===== src/rtl/pcie_us_rq_arb.sv =====
// Round-robin arbiter sharing the UltraScale PCIe RQ AXI-stream among PORTS requesters.
// Arbitrates at packet boundaries; NP requests gated by header credit, holdoff and outstanding limit.
module pcie_us_rq_arb #(
   parameter int PORTS           = 4,
   parameter int DATA_WIDTH      = 64,
   parameter int KEEP_WIDTH      = DATA_WIDTH/32,
   parameter int RQ_USER_WIDTH   = 60,
   parameter int MAX_OUTSTANDING = 32,
   parameter int NP_HOLDOFF      = 2
) (
   input  logic                           user_clk,
   input  logic                           user_reset,
   input  logic [PORTS*DATA_WIDTH-1:0]    s_axis_req_tdata,
   input  logic [PORTS*KEEP_WIDTH-1:0]    s_axis_req_tkeep,
   input  logic [PORTS-1:0]               s_axis_req_tlast,
   input  logic [PORTS*RQ_USER_WIDTH-1:0] s_axis_req_tuser,
   input  logic [PORTS-1:0]               s_axis_req_tvalid,
   output logic [PORTS-1:0]               s_axis_req_tready,
   input  logic [PORTS-1:0]               s_axis_req_np,
   output logic [DATA_WIDTH-1:0]          m_axis_rq_tdata,
   output logic [KEEP_WIDTH-1:0]          m_axis_rq_tkeep,
   output logic                           m_axis_rq_tlast,
   output logic [RQ_USER_WIDTH-1:0]       m_axis_rq_tuser,
   output logic                           m_axis_rq_tvalid,
   input  logic                           m_axis_rq_tready,
   input  logic [1:0]                     pcie_tfc_nph_av,
   input  logic                           np_cpl_done,
   output logic [6:0]                     np_outstanding,
   output logic                           grant_valid,
   output logic [2:0]                     grant_index,
   output logic                           np_underflow
);

   typedef enum logic {IDLE, XFER} state_t;

   state_t      state_q;
   logic [2:0]  ptr_q;
   logic [2:0]  grant_q;
   logic        grant_valid_q;
   logic [6:0]  np_cnt_q, np_cnt_d;
   logic [2:0]  hold_q, hold_d;
   logic        uf_q, uf_d;

   logic             np_ok;
   logic [PORTS-1:0] eligible;
   logic             pick_found;
   logic [2:0]       pick_idx;
   logic             pick_np;
   logic             np_inc;
   logic             sel_valid;
   logic             sel_last;
   logic             beat_last;

   assign np_ok    = (pcie_tfc_nph_av != 2'd0) && (np_cnt_q < 7'(MAX_OUTSTANDING)) && (hold_q == 3'd0);
   assign eligible = s_axis_req_tvalid & ~(s_axis_req_np & {PORTS{~np_ok}});

   // Rotating search starting just after the last owner; blocked NP ports are skipped.
   always_comb begin
      pick_found = 1'b0;
      pick_idx   = '0;
      pick_np    = 1'b0;
      for (int unsigned k = 1; k <= PORTS; k++) begin
         for (int unsigned j = 0; j < PORTS; j++) begin
            if (!pick_found && eligible[j] &&
                ((32'(ptr_q) + k == j) || (32'(ptr_q) + k == j + PORTS))) begin
               pick_found = 1'b1;
               pick_idx   = 3'(j);
               pick_np    = s_axis_req_np[j];
            end
         end
      end
   end

   always_comb begin
      m_axis_rq_tdata   = '0;
      m_axis_rq_tkeep   = '0;
      m_axis_rq_tuser   = '0;
      sel_last          = 1'b0;
      sel_valid         = 1'b0;
      s_axis_req_tready = '0;
      for (int unsigned i = 0; i < PORTS; i++) begin
         if (grant_q == 3'(i)) begin
            m_axis_rq_tdata      = s_axis_req_tdata[i*DATA_WIDTH +: DATA_WIDTH];
            m_axis_rq_tkeep      = s_axis_req_tkeep[i*KEEP_WIDTH +: KEEP_WIDTH];
            m_axis_rq_tuser      = s_axis_req_tuser[i*RQ_USER_WIDTH +: RQ_USER_WIDTH];
            sel_last             = s_axis_req_tlast[i];
            sel_valid            = s_axis_req_tvalid[i];
            s_axis_req_tready[i] = (state_q == XFER) && m_axis_rq_tready;
         end
      end
   end

   assign m_axis_rq_tvalid = (state_q == XFER) && sel_valid;
   assign m_axis_rq_tlast  = sel_last;
   assign beat_last        = m_axis_rq_tvalid && m_axis_rq_tready && sel_last;
   assign np_inc           = (state_q == IDLE) && pick_found && pick_np;

   // A grant and a completion in the same cycle cancel; a completion at zero only flags underflow.
   always_comb begin
      np_cnt_d = np_cnt_q;
      uf_d     = uf_q;
      if (np_inc && !np_cpl_done) begin
         np_cnt_d = np_cnt_q + 7'd1;
      end else if (!np_inc && np_cpl_done) begin
         if (np_cnt_q == 7'd0) uf_d = 1'b1;
         else                  np_cnt_d = np_cnt_q - 7'd1;
      end
   end

   always_comb begin
      hold_d = hold_q;
      if (np_inc)               hold_d = 3'(NP_HOLDOFF);
      else if (hold_q != 3'd0)  hold_d = hold_q - 3'd1;
   end

   always_ff @(posedge user_clk or posedge user_reset) begin
      if (user_reset) begin
         state_q       <= IDLE;
         ptr_q         <= 3'(PORTS-1);
         grant_q       <= '0;
         grant_valid_q <= 1'b0;
         np_cnt_q      <= '0;
         hold_q        <= '0;
         uf_q          <= 1'b0;
      end else begin
         np_cnt_q <= np_cnt_d;
         hold_q   <= hold_d;
         uf_q     <= uf_d;
         case (state_q)
            IDLE: begin
               if (pick_found) begin
                  grant_q       <= pick_idx;
                  grant_valid_q <= 1'b1;
                  state_q       <= XFER;
               end
            end
            XFER: begin
               if (beat_last) begin
                  ptr_q         <= grant_q;
                  grant_valid_q <= 1'b0;
                  state_q       <= IDLE;
               end
            end
            default: state_q <= IDLE;
         endcase
      end
   end

   assign grant_valid    = grant_valid_q;
   assign grant_index    = grant_q;
   assign np_outstanding = np_cnt_q;
   assign np_underflow   = uf_q;

endmodule


===== config.mk =====
export PLATFORM = ihp-sg13g2
export DESIGN_NAME = pcie_us_rq_arb
export DESIGN_NICKNAME = d
export VERILOG_FILES = /design/src/rtl/pcie_us_rq_arb.sv
export SDC_FILE = /design/constraint.sdc
export NUM_CORES = 1
export LEC_CHECK = 0
export ABC_AREA = 1
export BUFFER_PORTS_ARGS = -buffer_cell sg13g2_buf_2
export CAP_MARGIN = 20
export CELL_PAD_IN_SITES_DETAIL_PLACEMENT = 0
export CELL_PAD_IN_SITES_GLOBAL_PLACEMENT = 1
export CORE_AREA = 20 20 209 212
export DETAILED_ROUTE_END_ITERATION = 16
export DIE_AREA = 0 0 229 232
export PLACE_DENSITY = 0.94
export SETUP_SLACK_MARGIN = 0.1
export SYNTH_ARGS = -nofsm -noshare
export SYNTH_HDL_FRONTEND = slang
export SYNTH_SLANG_ARGS = --single-unit
export TNS_END_PERCENT = 20

===== constraint.sdc =====
create_clock -name user_clk -period 6.7 [get_ports user_clk]
set_clock_uncertainty 0.15 [all_clocks]
set_input_delay 0.67 -clock user_clk [delete_from_list [all_inputs] [get_ports user_clk]]
set_output_delay 0.67 -clock user_clk [all_outputs]
set_load 0.005 [all_outputs]

==> results.md, run 1 <==
* # IOs at 666
* Critical Path Sink Type: flop
* Synth top area share at 0.4167
* Critical path depth in cells at 25
* Critical Path Start: pcie_tfc_nph_av[0]
* Via count at 8,099
* DRC viols at 0
* N_taps at 0
* Synth Warn # at 1
* Synth Net Count at 1,173
* Vias in the first global route at 7,777
* Mux cell area share after synthesis at 0
* P_leak at 1.489 uW
* Reg2reg end: np_outstanding[0]
* R2R depth at 25
* Die ar. at 53,130 sq um
* Buf/Inv on CP at 1
* Hold_ws at 0.1454 ns
* Root buf cell: buf_8
* RSZ-0062 raised after global routing: false
* Commonest non-fill, non-tap cell in the layout: buf_2
* Clock Latency Late Sink at 0.14 ns
* CTS sink cnt at 17
* Resize count post-CTS at 0
* DRT antenna net count at 0
* VDD IR-drop max at 3.841 mV
* Share of post-route cells with drive strength above 1 at 0.5160
* Slowest cell on crit path: nand3_1
* Final period util at 0.4743
* Core Box Area at 35,650 sq um
* Max-fanout violation count at 0
* Final Critical Period at 3.178 ns
* # nets final at 1,866
* PD cells at 151.1 nW/um^2
* Clk buf depth at 2
* CP endpoint: np_outstanding[0]
* TritonCTS clock tree: built
* Seq cells post-synth at 17
* CP top delay family: simple AND/OR/NAND/NOR gates
* # rows at 50
* First-pass GRT wire length at 67,380 microns
* Overall routing resource usage at 0.1155
* Fillers at 2,483
* Startpoint of the worst hold path: np_underflow
* Antenna violations before repair at 0
* Largest net degree at the start of global routing at 9
* Yosys cell types at 27
* CTS Buf Count at 5
* I/O Buffers at 664
* Multi-input combinational cell area at 5176 sq um
* Final GP Congestion at 0.6327
* Commonest non-fill, non-tap cells in the layout: 664 x buf_2, 254 x a22oi_1, 177 x nand2_1, 81 x buf_1, 33 x inv_1
* Fin. max-slew vios at 0
* Post-synthesis sequential area ratio at 0.1259
* Hold Path Class: reg2reg
* Synth Area per Inst at 10.17 sq um
* Total power draw at 1955 uW
* Max-cap viol count at 0
* Status: completed
* Cts hold-fix bufs at 0
* Hpwl dp at 46,330 microns
* Die H at 232 microns
* Crit path DAT at 3.04 ns
* Finish-stage setup viols at 0
* Relative max-transition margin at 0.8464
* Fraction of the mapped netlist area in simple logic gates at 0.3114
* Cell mode on critical path: nand2_2
* Reg clk slew, reported paths at 0.03 ns
* Number of H-tree levels at 2
* Compound-Gate Fraction of Synth Area at 0.4524
* Setup TNS Final at 0 ns
* Synth Cell Area at 6623 sq um
* Fin. Hold Viols at 0
* Xor and xnor area share after synthesis at 0.01756
* GR Overflow Total at 0
* Syn Inst Count at 651
* Die width at 229 microns
* CP max stage delay at 0.27 ns
* DRT iter0 DRCs at 655
* Worst reg2reg setup slack at 3.84 ns
* First-pass iteration count of the detailed router at 4
* Vias/cell at 6.022
* Synth area leader: a22oi_1
* WS Path Type: in2reg
* Top cells by area, synth: a22oi_1 42%, nand2_1 19%, dfrbpq_1 13%
* WL/cell at 37.42 microns
* Data required, critical path at 6.56 ns
* Area growth from synthesis to layout at 95.29%
* Initial Util at 0.1858
* Final WL at 50,330 microns
* Main combinational cell family by area after synthesis: compound AO/OA/AOI/OAI gates
* F_max at 314.7 MHz
* CP Max Fanout at 7
* Number of antenna repair diodes at 0
* Slew @ Worst Pin at 0.3851 ns
* Post CTS Setup Buffer Count at 0
* CP startpoint kind: primary input
* R2r startpoint: np_outstanding[5]
* Seq. cell area at 832.8 sq um
* Layout Cells excl Fill at 1,345
* Post-Place Cells at 1,337
* Chip Area, Yosys at 6613 sq um
through the flow:
step / instance area (sq um) / util / setup slack [ns]
floorplan: 6623 / - / 3.926
global placement: 12800 / 0.3590 / 3.529
detailed placement: 12800 / 0.3590 / 3.434
CTS: 12930 / 0.3627 / 3.578
global route: 12930 / 0.3627 / 3.291
finish: 12930 / 0.3627 / 3.522
routing by layer:
layer	wire, microns	share of wire	global-route usage	up-vias
Metal1	-	-	-	3843
Metal4	3441	0.068	0.009936	6
Metal2	24320	0.48	0.2779	3844
Metal3	22540	0.45	0.1838	406
Metal5	29	0.00058	0.0001320	-
worst min-delay path by stage:
stage	endpoint	cells after the start	slack [ns]
global route	hold_q[2]	1	0.16
detailed placement	np_underflow	1	0.14
global placement	np_underflow	1	0.13
floorplan	np_underflow	1	0.12
CTS	np_underflow	1	0.15
finish	np_underflow	1	0.15
area by class of cell:
cell class	count	share of cell area
clock inverters	3	0.001263
tie cells	1	0.0005612
flip-flops and latches	17	0.06439
clock buffers	5	0.009119
inverters	31	0.01319
repair buffers	745	0.5112
multi-input cells	543	0.4003
registers in the layout (all words and copies together) (netlist names):
name and count:
ptr_q 2, np_outstanding 7, hold_q 3, grant_index 2, state_q 1, np_underflow 1, grant_valid 1
synth_stat cells:
library cell	count
a221oi_1	2
nor3_2	4
nand4_1	3
and3_1	2
inv_1	30
buf_1	58
dfrbpq_1	17
nor3_1	5
nor2b_1	5
nor2_1	24
nand2b_1	3
nor2_2	4
o21ai_1	12
xnor2_1	6
a21oi_1	6
and2_1	1
tielo	1
a22oi_1	254
xor2_1	2
a21oi_2	3
nand2b_2	1
nand2_2	8
nand3_1	17
nand2_1	177
nor2b_2	4
buf_4	1
inv_2	1
kinds of logic after synthesis:
family | count (synthesis)
xor+xnor | 8
flops | 17
buf+inv | 90
compound gates | 277
simple gates | 258
other cells | 1
power by group:
| group | switching, uW | total, uW | internal, uW |
|---|---|---|---|
| Sequential | 35.0 | 234 | 199 |
| Combinational | 938 | 1640 | 698 |
| Clock | 27.1 | 84.5 | 56.1 |
| Total | 1000 | 1950 | 953 |
Note: power is estimated with default switching activity, not from simulation.
==> run 2, diff against run 1 <==
--- a/config.mk
+++ b/config.mk
@@ -10,10 +10,10 @@
 export CAP_MARGIN = 20
 export CELL_PAD_IN_SITES_DETAIL_PLACEMENT = 0
 export CELL_PAD_IN_SITES_GLOBAL_PLACEMENT = 1
-export CORE_AREA = 20 20 209 212
+export CORE_MARGIN = 20
+export CORE_UTILIZATION = 19
 export DETAILED_ROUTE_END_ITERATION = 16
-export DIE_AREA = 0 0 229 232
-export PLACE_DENSITY = 0.94
+export PLACE_DENSITY = 0.95
 export SETUP_SLACK_MARGIN = 0.1
 export SYNTH_ARGS = -nofsm -noshare
 export SYNTH_HDL_FRONTEND = slang
==> constraint.sdc (replaced) <==
create_clock -name user_clk -period 3.1 [get_ports user_clk]
set_clock_uncertainty 0.15 [all_clocks]
set_input_delay 0.31 -clock user_clk [delete_from_list [all_inputs] [get_ports user_clk]]
set_output_delay 0.31 -clock user_clk [all_outputs]
set_load 0.005 [all_outputs]
==> run 2 against run 1 <==
  * Core utilization increased by 2.3 points
  * Global-route usage is 1.5 points higher
  * Wire length is 8.2% higher
  * Critical path type is now reg2reg
  * Combinational power rose by 120%
  * Hold slack worse by 0.010 ns
  * Via count up 3.5%
  * Non-clock buffer count increased by 7
  * Sequential power increased by 120%
  * Critical path depth is the same
  * Clock-buffer cell count unchanged
==> results.md, run 2 (same netlist as run 1, synthesis figures left out) <==
* WL/cell at 40.28 microns (+7.6%)
* Clock Latency Late Sink at 0.14 ns (about the same)
* Clk buf depth at 2 (unchanged)
* CTS Buf Count at 5 (unchanged)
* Root buf cell: buf_8
* # IOs at 666 (unchanged)
* CP max stage delay at 0.22 ns (-0.05 ns)
* Fillers at 2,336 (-5.9%)
* Share of post-route cells with drive strength above 1 at 0.5185 (+0.002506)
* Post-Place Cells at 1,341 (+0.30%)
* Cts hold-fix bufs at 0 (unchanged)
* Layout Cells excl Fill at 1,352 (+0.52%)
* Via count at 8,383 (+3.5%)
* N_taps at 0 (unchanged)
* Data required, critical path at 2.97 ns (-3.59 ns)
* First-pass GRT wire length at 71,470 microns (+6.1%)
* Final WL at 54,460 microns (+8.2%)
* Area growth from synthesis to layout at 96.63%
* Number of H-tree levels at 2 (unchanged)
* RSZ-0062 raised after global routing: false
* PD cells at 331.1 nW/um^2 (+120%)
* Overall routing resource usage at 0.1300 (+0.01455)
* F_max at 362.3 MHz
* Die ar. at 51,390 sq um (-3.3%)
* VDD IR-drop max at 11.12 mV (+190%)
* CP top delay family: simple AND/OR/NAND/NOR gates
* First-pass iteration count of the detailed router at 5 (+1)
* I/O Buffers at 664 (unchanged)
* Total power draw at 4312 uW (+120%)
* Crit path DAT at 2.63 ns (-0.41 ns)
* Critical Path Sink Type: flop
* Max reg flops at 7 (unchanged)
* Fin. Hold Viols at 0 (unchanged)
* Die width at 226.7 microns (-1.0%)
* Status: completed
* Number of antenna repair diodes at 0 (unchanged)
* # rows at 48 (-4.0%)
* Final period util at 0.8904
* DRT iter0 DRCs at 811 (+24%)
* # nets final at 1,873 (+0.38%)
* Antenna violations before repair at 0 (unchanged)
* Fin util at 0.3854 (+0.02261)
* P_leak at 1.370 uW (-8.0%)
* Largest net degree at the start of global routing at 9 (unchanged)
* DRT antenna net count at 0 (unchanged)
* Vias/cell at 6.200 (+3.0%)
* Hpwl dp at 49,900 microns (+7.7%)
* Commonest non-fill, non-tap cells in the layout: 668 x buf_2, 254 x a22oi_1, 177 x nand2_1, 81 x buf_1, 33 x inv_1
* Reg clk slew, reported paths at 0.03 ns (about the same)
* CP Max Fanout at 6 (-1)
* Hold Path Class: reg2reg
* Max-fanout violation count at 0 (unchanged)
* Commonest non-fill, non-tap cell in the layout: buf_2
* Relative max-transition margin at 0.7544 (-0.09205)
* WS Path Type: reg2reg
* DRC viols at 0 (unchanged)
* Max-cap viol count at 0 (unchanged)
* Vias in the first global route at 7,904 (+1.6%)
* Initial Util at 0.1960 (+0.01023)
* Core Box Area at 33,790 sq um (-5.2%)
* Fin. max-slew vios at 0 (unchanged)
* Slew @ Worst Pin at 0.6159 ns (+0.2308 ns)
* Die H at 226.7 microns (-2.3%)
* Final Critical Period at 2.760 ns
* Cell mode on critical path: nand3_1
* CP startpoint kind: flop
* CTS sink cnt at 17 (unchanged)
* Final GP Congestion at 0.7253 (+15%)
* TritonCTS clock tree: built
* Slowest cell on crit path: dfrbpq_1
* Finish-stage setup viols at 0 (unchanged)
* Buf/Inv on CP at 2 (+1)
* Setup TNS Final at 0 ns (unchanged)
* GR Overflow Total at 0 (unchanged)
## run 2: cell types whose count changed in the layout (fill, tap and decap cells not counted)
cell   change
buf_4      +2
buf_8      +1
buf_2      +4
## run 2: area by class of cell
cell class / count / area [sq um] / share of cell area
Timing Repair Buffer: 752 / 6701 / 0.5146
Tie cell: 1 / 7.258 / 0.0005573
Clock buffer: 5 / 117.9 / 0.009057
Multi-Input combinational cell: 543 / 5176 / 0.3975
Inverter: 31 / 170.6 / 0.01310
Clock inverter: 3 / 16.33 / 0.001254
Sequential cell: 17 / 832.8 / 0.06395
## run 2: worst paths after layout
| check | cells past startpoint | endpoint | startpoint | slack (ns) |
|---|---|---|---|---|
| worst max-delay path | 25 | np_outstanding[4] | np_outstanding[5] | 0.34 |
| worst min-delay path | 1 | np_underflow | np_underflow | 0.14 |
| worst max register to register | 25 | np_outstanding[4] | np_outstanding[5] | 0.34 |
| worst min register to register | 1 | np_underflow | np_underflow | 0.14 |
| max in group asynchronous | 3 | np_outstanding[0] | user_reset | 2.20 |
| min in group asynchronous | 2 | hold_q[0] | user_reset | 0.32 |
## run 2: routing by layer
layer | share of wire | GRT usage | vias to the layer above | routed length (microns)
Metal1 | - | - | 3859 | -
Metal2 | 0.49 | 0.3197 | 4023 | 26760
Metal3 | 0.44 | 0.2048 | 487 | 23750
Metal4 | 0.069 | 0.008972 | 14 | 3763
Metal5 | 0.0034 | 0 | - | 185
## run 2: stage by stage
| stage | cell area, sq um | hold slack, ns | worst slack, ns |
|---|---|---|---|
| 2_1_floorplan | 6623 | 0.1208 | 0.6861 |
| 3_3_place_gp | 12860 | 0.1247 | 0.2647 |
| 3_5_place_dp | 12860 | 0.1319 | 0.1340 |
| 4_1_cts | 12990 | 0.1379 | 0.2682 |
| 5_1_grt | 13020 | 0.1563 | 0.1121 |
| 6_report | 13020 | 0.1353 | 0.3399 |
## run 2: report_power, final
part / total (uW) / switching [uW] / internal, uW
clock network: 191 / 68.3 / 122
logic: 3610 / 2070 / 1540
registers: 507 / 76.5 / 431
total: 4310 / 2220 / 2090
## run 2: repair_timing
action,CTS,global route
setup buffers,0,3
resized for setup,0,0
setup endpoints to repair,0,6
==> run 3, diff against run 2 <==
--- a/config.mk
+++ b/config.mk
@@ -10,6 +10,7 @@
 export CAP_MARGIN = 20
 export CELL_PAD_IN_SITES_DETAIL_PLACEMENT = 0
 export CELL_PAD_IN_SITES_GLOBAL_PLACEMENT = 1
+export CORE_ASPECT_RATIO = 1.1
 export CORE_MARGIN = 20
 export CORE_UTILIZATION = 19
 export DETAILED_ROUTE_END_ITERATION = 16
==> run 3 against run 2 <==
  * Maximum frequency grew 3.4%
  * Hold slack improved by 0.0096 ns
  * Via count shrank 2.2%
  * Largest power group unchanged
  * Wire length shrank 9.5%
  * Worst setup slack gained 0.091 ns
  * Core utilization is 0.43 points lower
  * Sequential share of layout area hardly changed
  * Critical endpoint is now np_outstanding[5]
  * Final area rose by 0.18%
  * Power shrank 2.0%
  * Clock-buffer cell count is the same
  * Critical path type is now in2reg
==> results.md, run 3 (same netlist as run 1, synthesis figures left out) <==
* Fin. max-slew vios at 0 (unchanged)
* Slew @ Worst Pin at 0.5680 ns (-0.04791 ns)
* Max-cap viol count at 0 (unchanged)
* I/O Buffers at 664 (unchanged)
* DRC viols at 0 (unchanged)
* Commonest non-fill, non-tap cell in the layout: buf_2
* Vias/cell at 6.038 (-2.6%)
* Die ar. at 51,410 sq um (about the same)
* Die H at 235.8 microns (+4.0%)
* CP Max Fanout at 6 (unchanged)
* Max reg flops at 7 (unchanged)
* GR Overflow Total at 0 (unchanged)
* First-pass iteration count of the detailed router at 5 (unchanged)
* Data required, critical path at 2.97 ns (about the same)
* WS Path Type: in2reg
* Critical Path Sink Type: flop
* Hpwl dp at 45,070 microns (-9.7%)
* # rows at 51 (+6.3%)
* Relative max-transition margin at 0.7735 (+0.01911)
* Die width at 218.0 microns (-3.8%)
* TritonCTS clock tree: built
* Share of post-route cells with drive strength above 1 at 0.5162 (-0.002291)
* Final period util at 0.8611 (-0.02926)
* F_max at 374.6 MHz (+3.4%)
* Vias in the first global route at 7,794 (-1.4%)
* # nets final at 1,879 (+0.32%)
* Final WL at 49,270 microns (-9.5%)
* Final WS setup at 0.4306 ns (+0.09071 ns)
* Area growth from synthesis to layout at 96.99%
* Fin area at 13,050 sq um (+0.18%)
* Number of H-tree levels at 2 (unchanged)
* Clock Latency Late Sink at 0.14 ns (about the same)
* Hold Path Class: reg2reg
* Status: completed
* Core Box Area at 34,240 sq um (+1.3%)
* Number of antenna repair diodes at 0 (unchanged)
* # IOs at 666 (unchanged)
* Final Critical Period at 2.669 ns (-0.09071 ns)
* Initial Util at 0.1934 (-0.002555)
* CP startpoint kind: primary input
* VDD IR-drop max at 9.826 mV (-12%)
* N_taps at 0 (unchanged)
* Reg clk slew, reported paths at 0.03 ns (about the same)
* RSZ-0062 raised after global routing: false
* DRT iter0 DRCs at 677 (-17%)
* WL/cell at 36.28 microns (-9.9%)
* Clk buf depth at 2 (unchanged)
* Overall routing resource usage at 0.1174 (-0.01258)
* PD cells at 324.0 nW/um^2 (-2.2%)
* Max-fanout violation count at 0 (unchanged)
* Setup Slack @ Placement at 0.1610 ns (+0.02699 ns)
* Largest net degree at the start of global routing at 9 (unchanged)
* DRT antenna net count at 0 (unchanged)
* P_leak at 1.406 uW (+2.6%)
* Fin. Hold Viols at 0 (unchanged)
* Via count at 8,199 (-2.2%)
* Setup TNS Final at 0 ns (unchanged)
* CTS sink cnt at 17 (unchanged)
* Root buf cell: buf_8
* Finish-stage setup viols at 0 (unchanged)
* Antenna violations before repair at 0 (unchanged)
* CTS Buf Count at 5 (unchanged)
* Placement Cell Area at 12,880 sq um (+0.18%)
* Commonest non-fill, non-tap cells in the layout: 670 x buf_2, 254 x a22oi_1, 177 x nand2_1, 87 x buf_1, 33 x inv_1
* Final GP Congestion at 0.7041 (-2.9%)
* Crit path DAT at 2.54 ns (-0.09 ns)
* First-pass GRT wire length at 65,710 microns (-8.1%)
[run 3: changes by cell type in the layout (fill, tap and decap cells not counted)]
cell   before  now
buf_8       6    5
buf_2     668  670
buf_4       2    1
buf_1      81   87
[run 3: routing by layer]
layer | routed length, microns | track usage | vias to the layer above
Metal1 | - | - | 3873
Metal2 | 23800 | 0.2846 | 3899
Metal3 | 22120 | 0.1903 | 421
Metal4 | 3278 | 0.006260 | 6
Metal5 | 66 | 0.0003357 | -
[run 3: repair_timing]
action,in CTS,in global routing
endpoints found under the setup margin,0,6
setup buffers,0,3
resized for setup,0,0
hold buffers,0,0
[run 3: final timing paths]
| path | start | endpoint | slack [ns] | cells after the start |
|---|---|---|---|---|
| hold reg to reg | np_underflow | np_underflow | 0.14 | 1 |
| min in group asynchronous | user_reset | grant_valid | 0.26 | 2 |
| hold / removal | np_underflow | np_underflow | 0.14 | 1 |
| setup / recovery | pcie_tfc_nph_av[0] | np_outstanding[5] | 0.43 | 26 |
| max in group asynchronous | user_reset | ptr_q[0] | 2.24 | 3 |
| setup reg to reg | np_outstanding[5] | np_outstanding[5] | 0.46 | 26 |
[run 3: area by class of cell]
class                      count  area (sq um)
fill                        2313         21190
timing repair buffer         758          6724
multi-input combinational    543          5176
sequential                    17         832.8
inverter                      31         170.6
clock buffer                   5         117.9
clock inverter                 3         16.33
tie                            1         7.258
[run 3: critical path, cell delays in order]
cell and delay, ns:
buf_2 0.06, nor2_1 0.09, nor2_2 0.06, nand2_2 0.07, nand2_1 0.09, nand3_1 0.07, nand2_1 0.07, nor2_2 0.10
nand2_2 0.08, nor2b_2 0.07, nand2_2 0.07, nor2_2 0.08, nand3_1 0.10, nor2b_2 0.07, nand3_1 0.12, nand2_2 0.06
nand2_2 0.04, nand2_1 0.05, nand3_1 0.13, buf_4 0.13, o21ai_1 0.07, and3_1 0.17, nand3_1 0.16, nand2_2 0.11
nand2_1 0.07, nand2_1 0.05
[run 3: metrics by stage]
| stage | total power (uW) | utilization | std cells | hold WS, ns |
|---|---|---|---|---|
| final | 4226 | 0.3810 | 1358 | 0.1449 |
| after global routing | 4596 | 0.3810 | 1358 | 0.1511 |
| after CTS | 4205 | 0.3802 | 1355 | 0.1374 |
| after detailed placement | 4003 | 0.3763 | 1347 | 0.1305 |
| after global placement | 3984 | 0.3763 | 1347 | 0.1257 |
| after floorplan | 2179 | - | 651 | 0.1208 |
[run 3: where the power goes]
group | internal, uW | total, uW | switching (uW)
Sequential | 431 | 508 | 77.1
Combinational | 1540 | 3530 | 1990
Clock | 122 | 190 | 66.9
Total | 2090 | 4230 | 2140
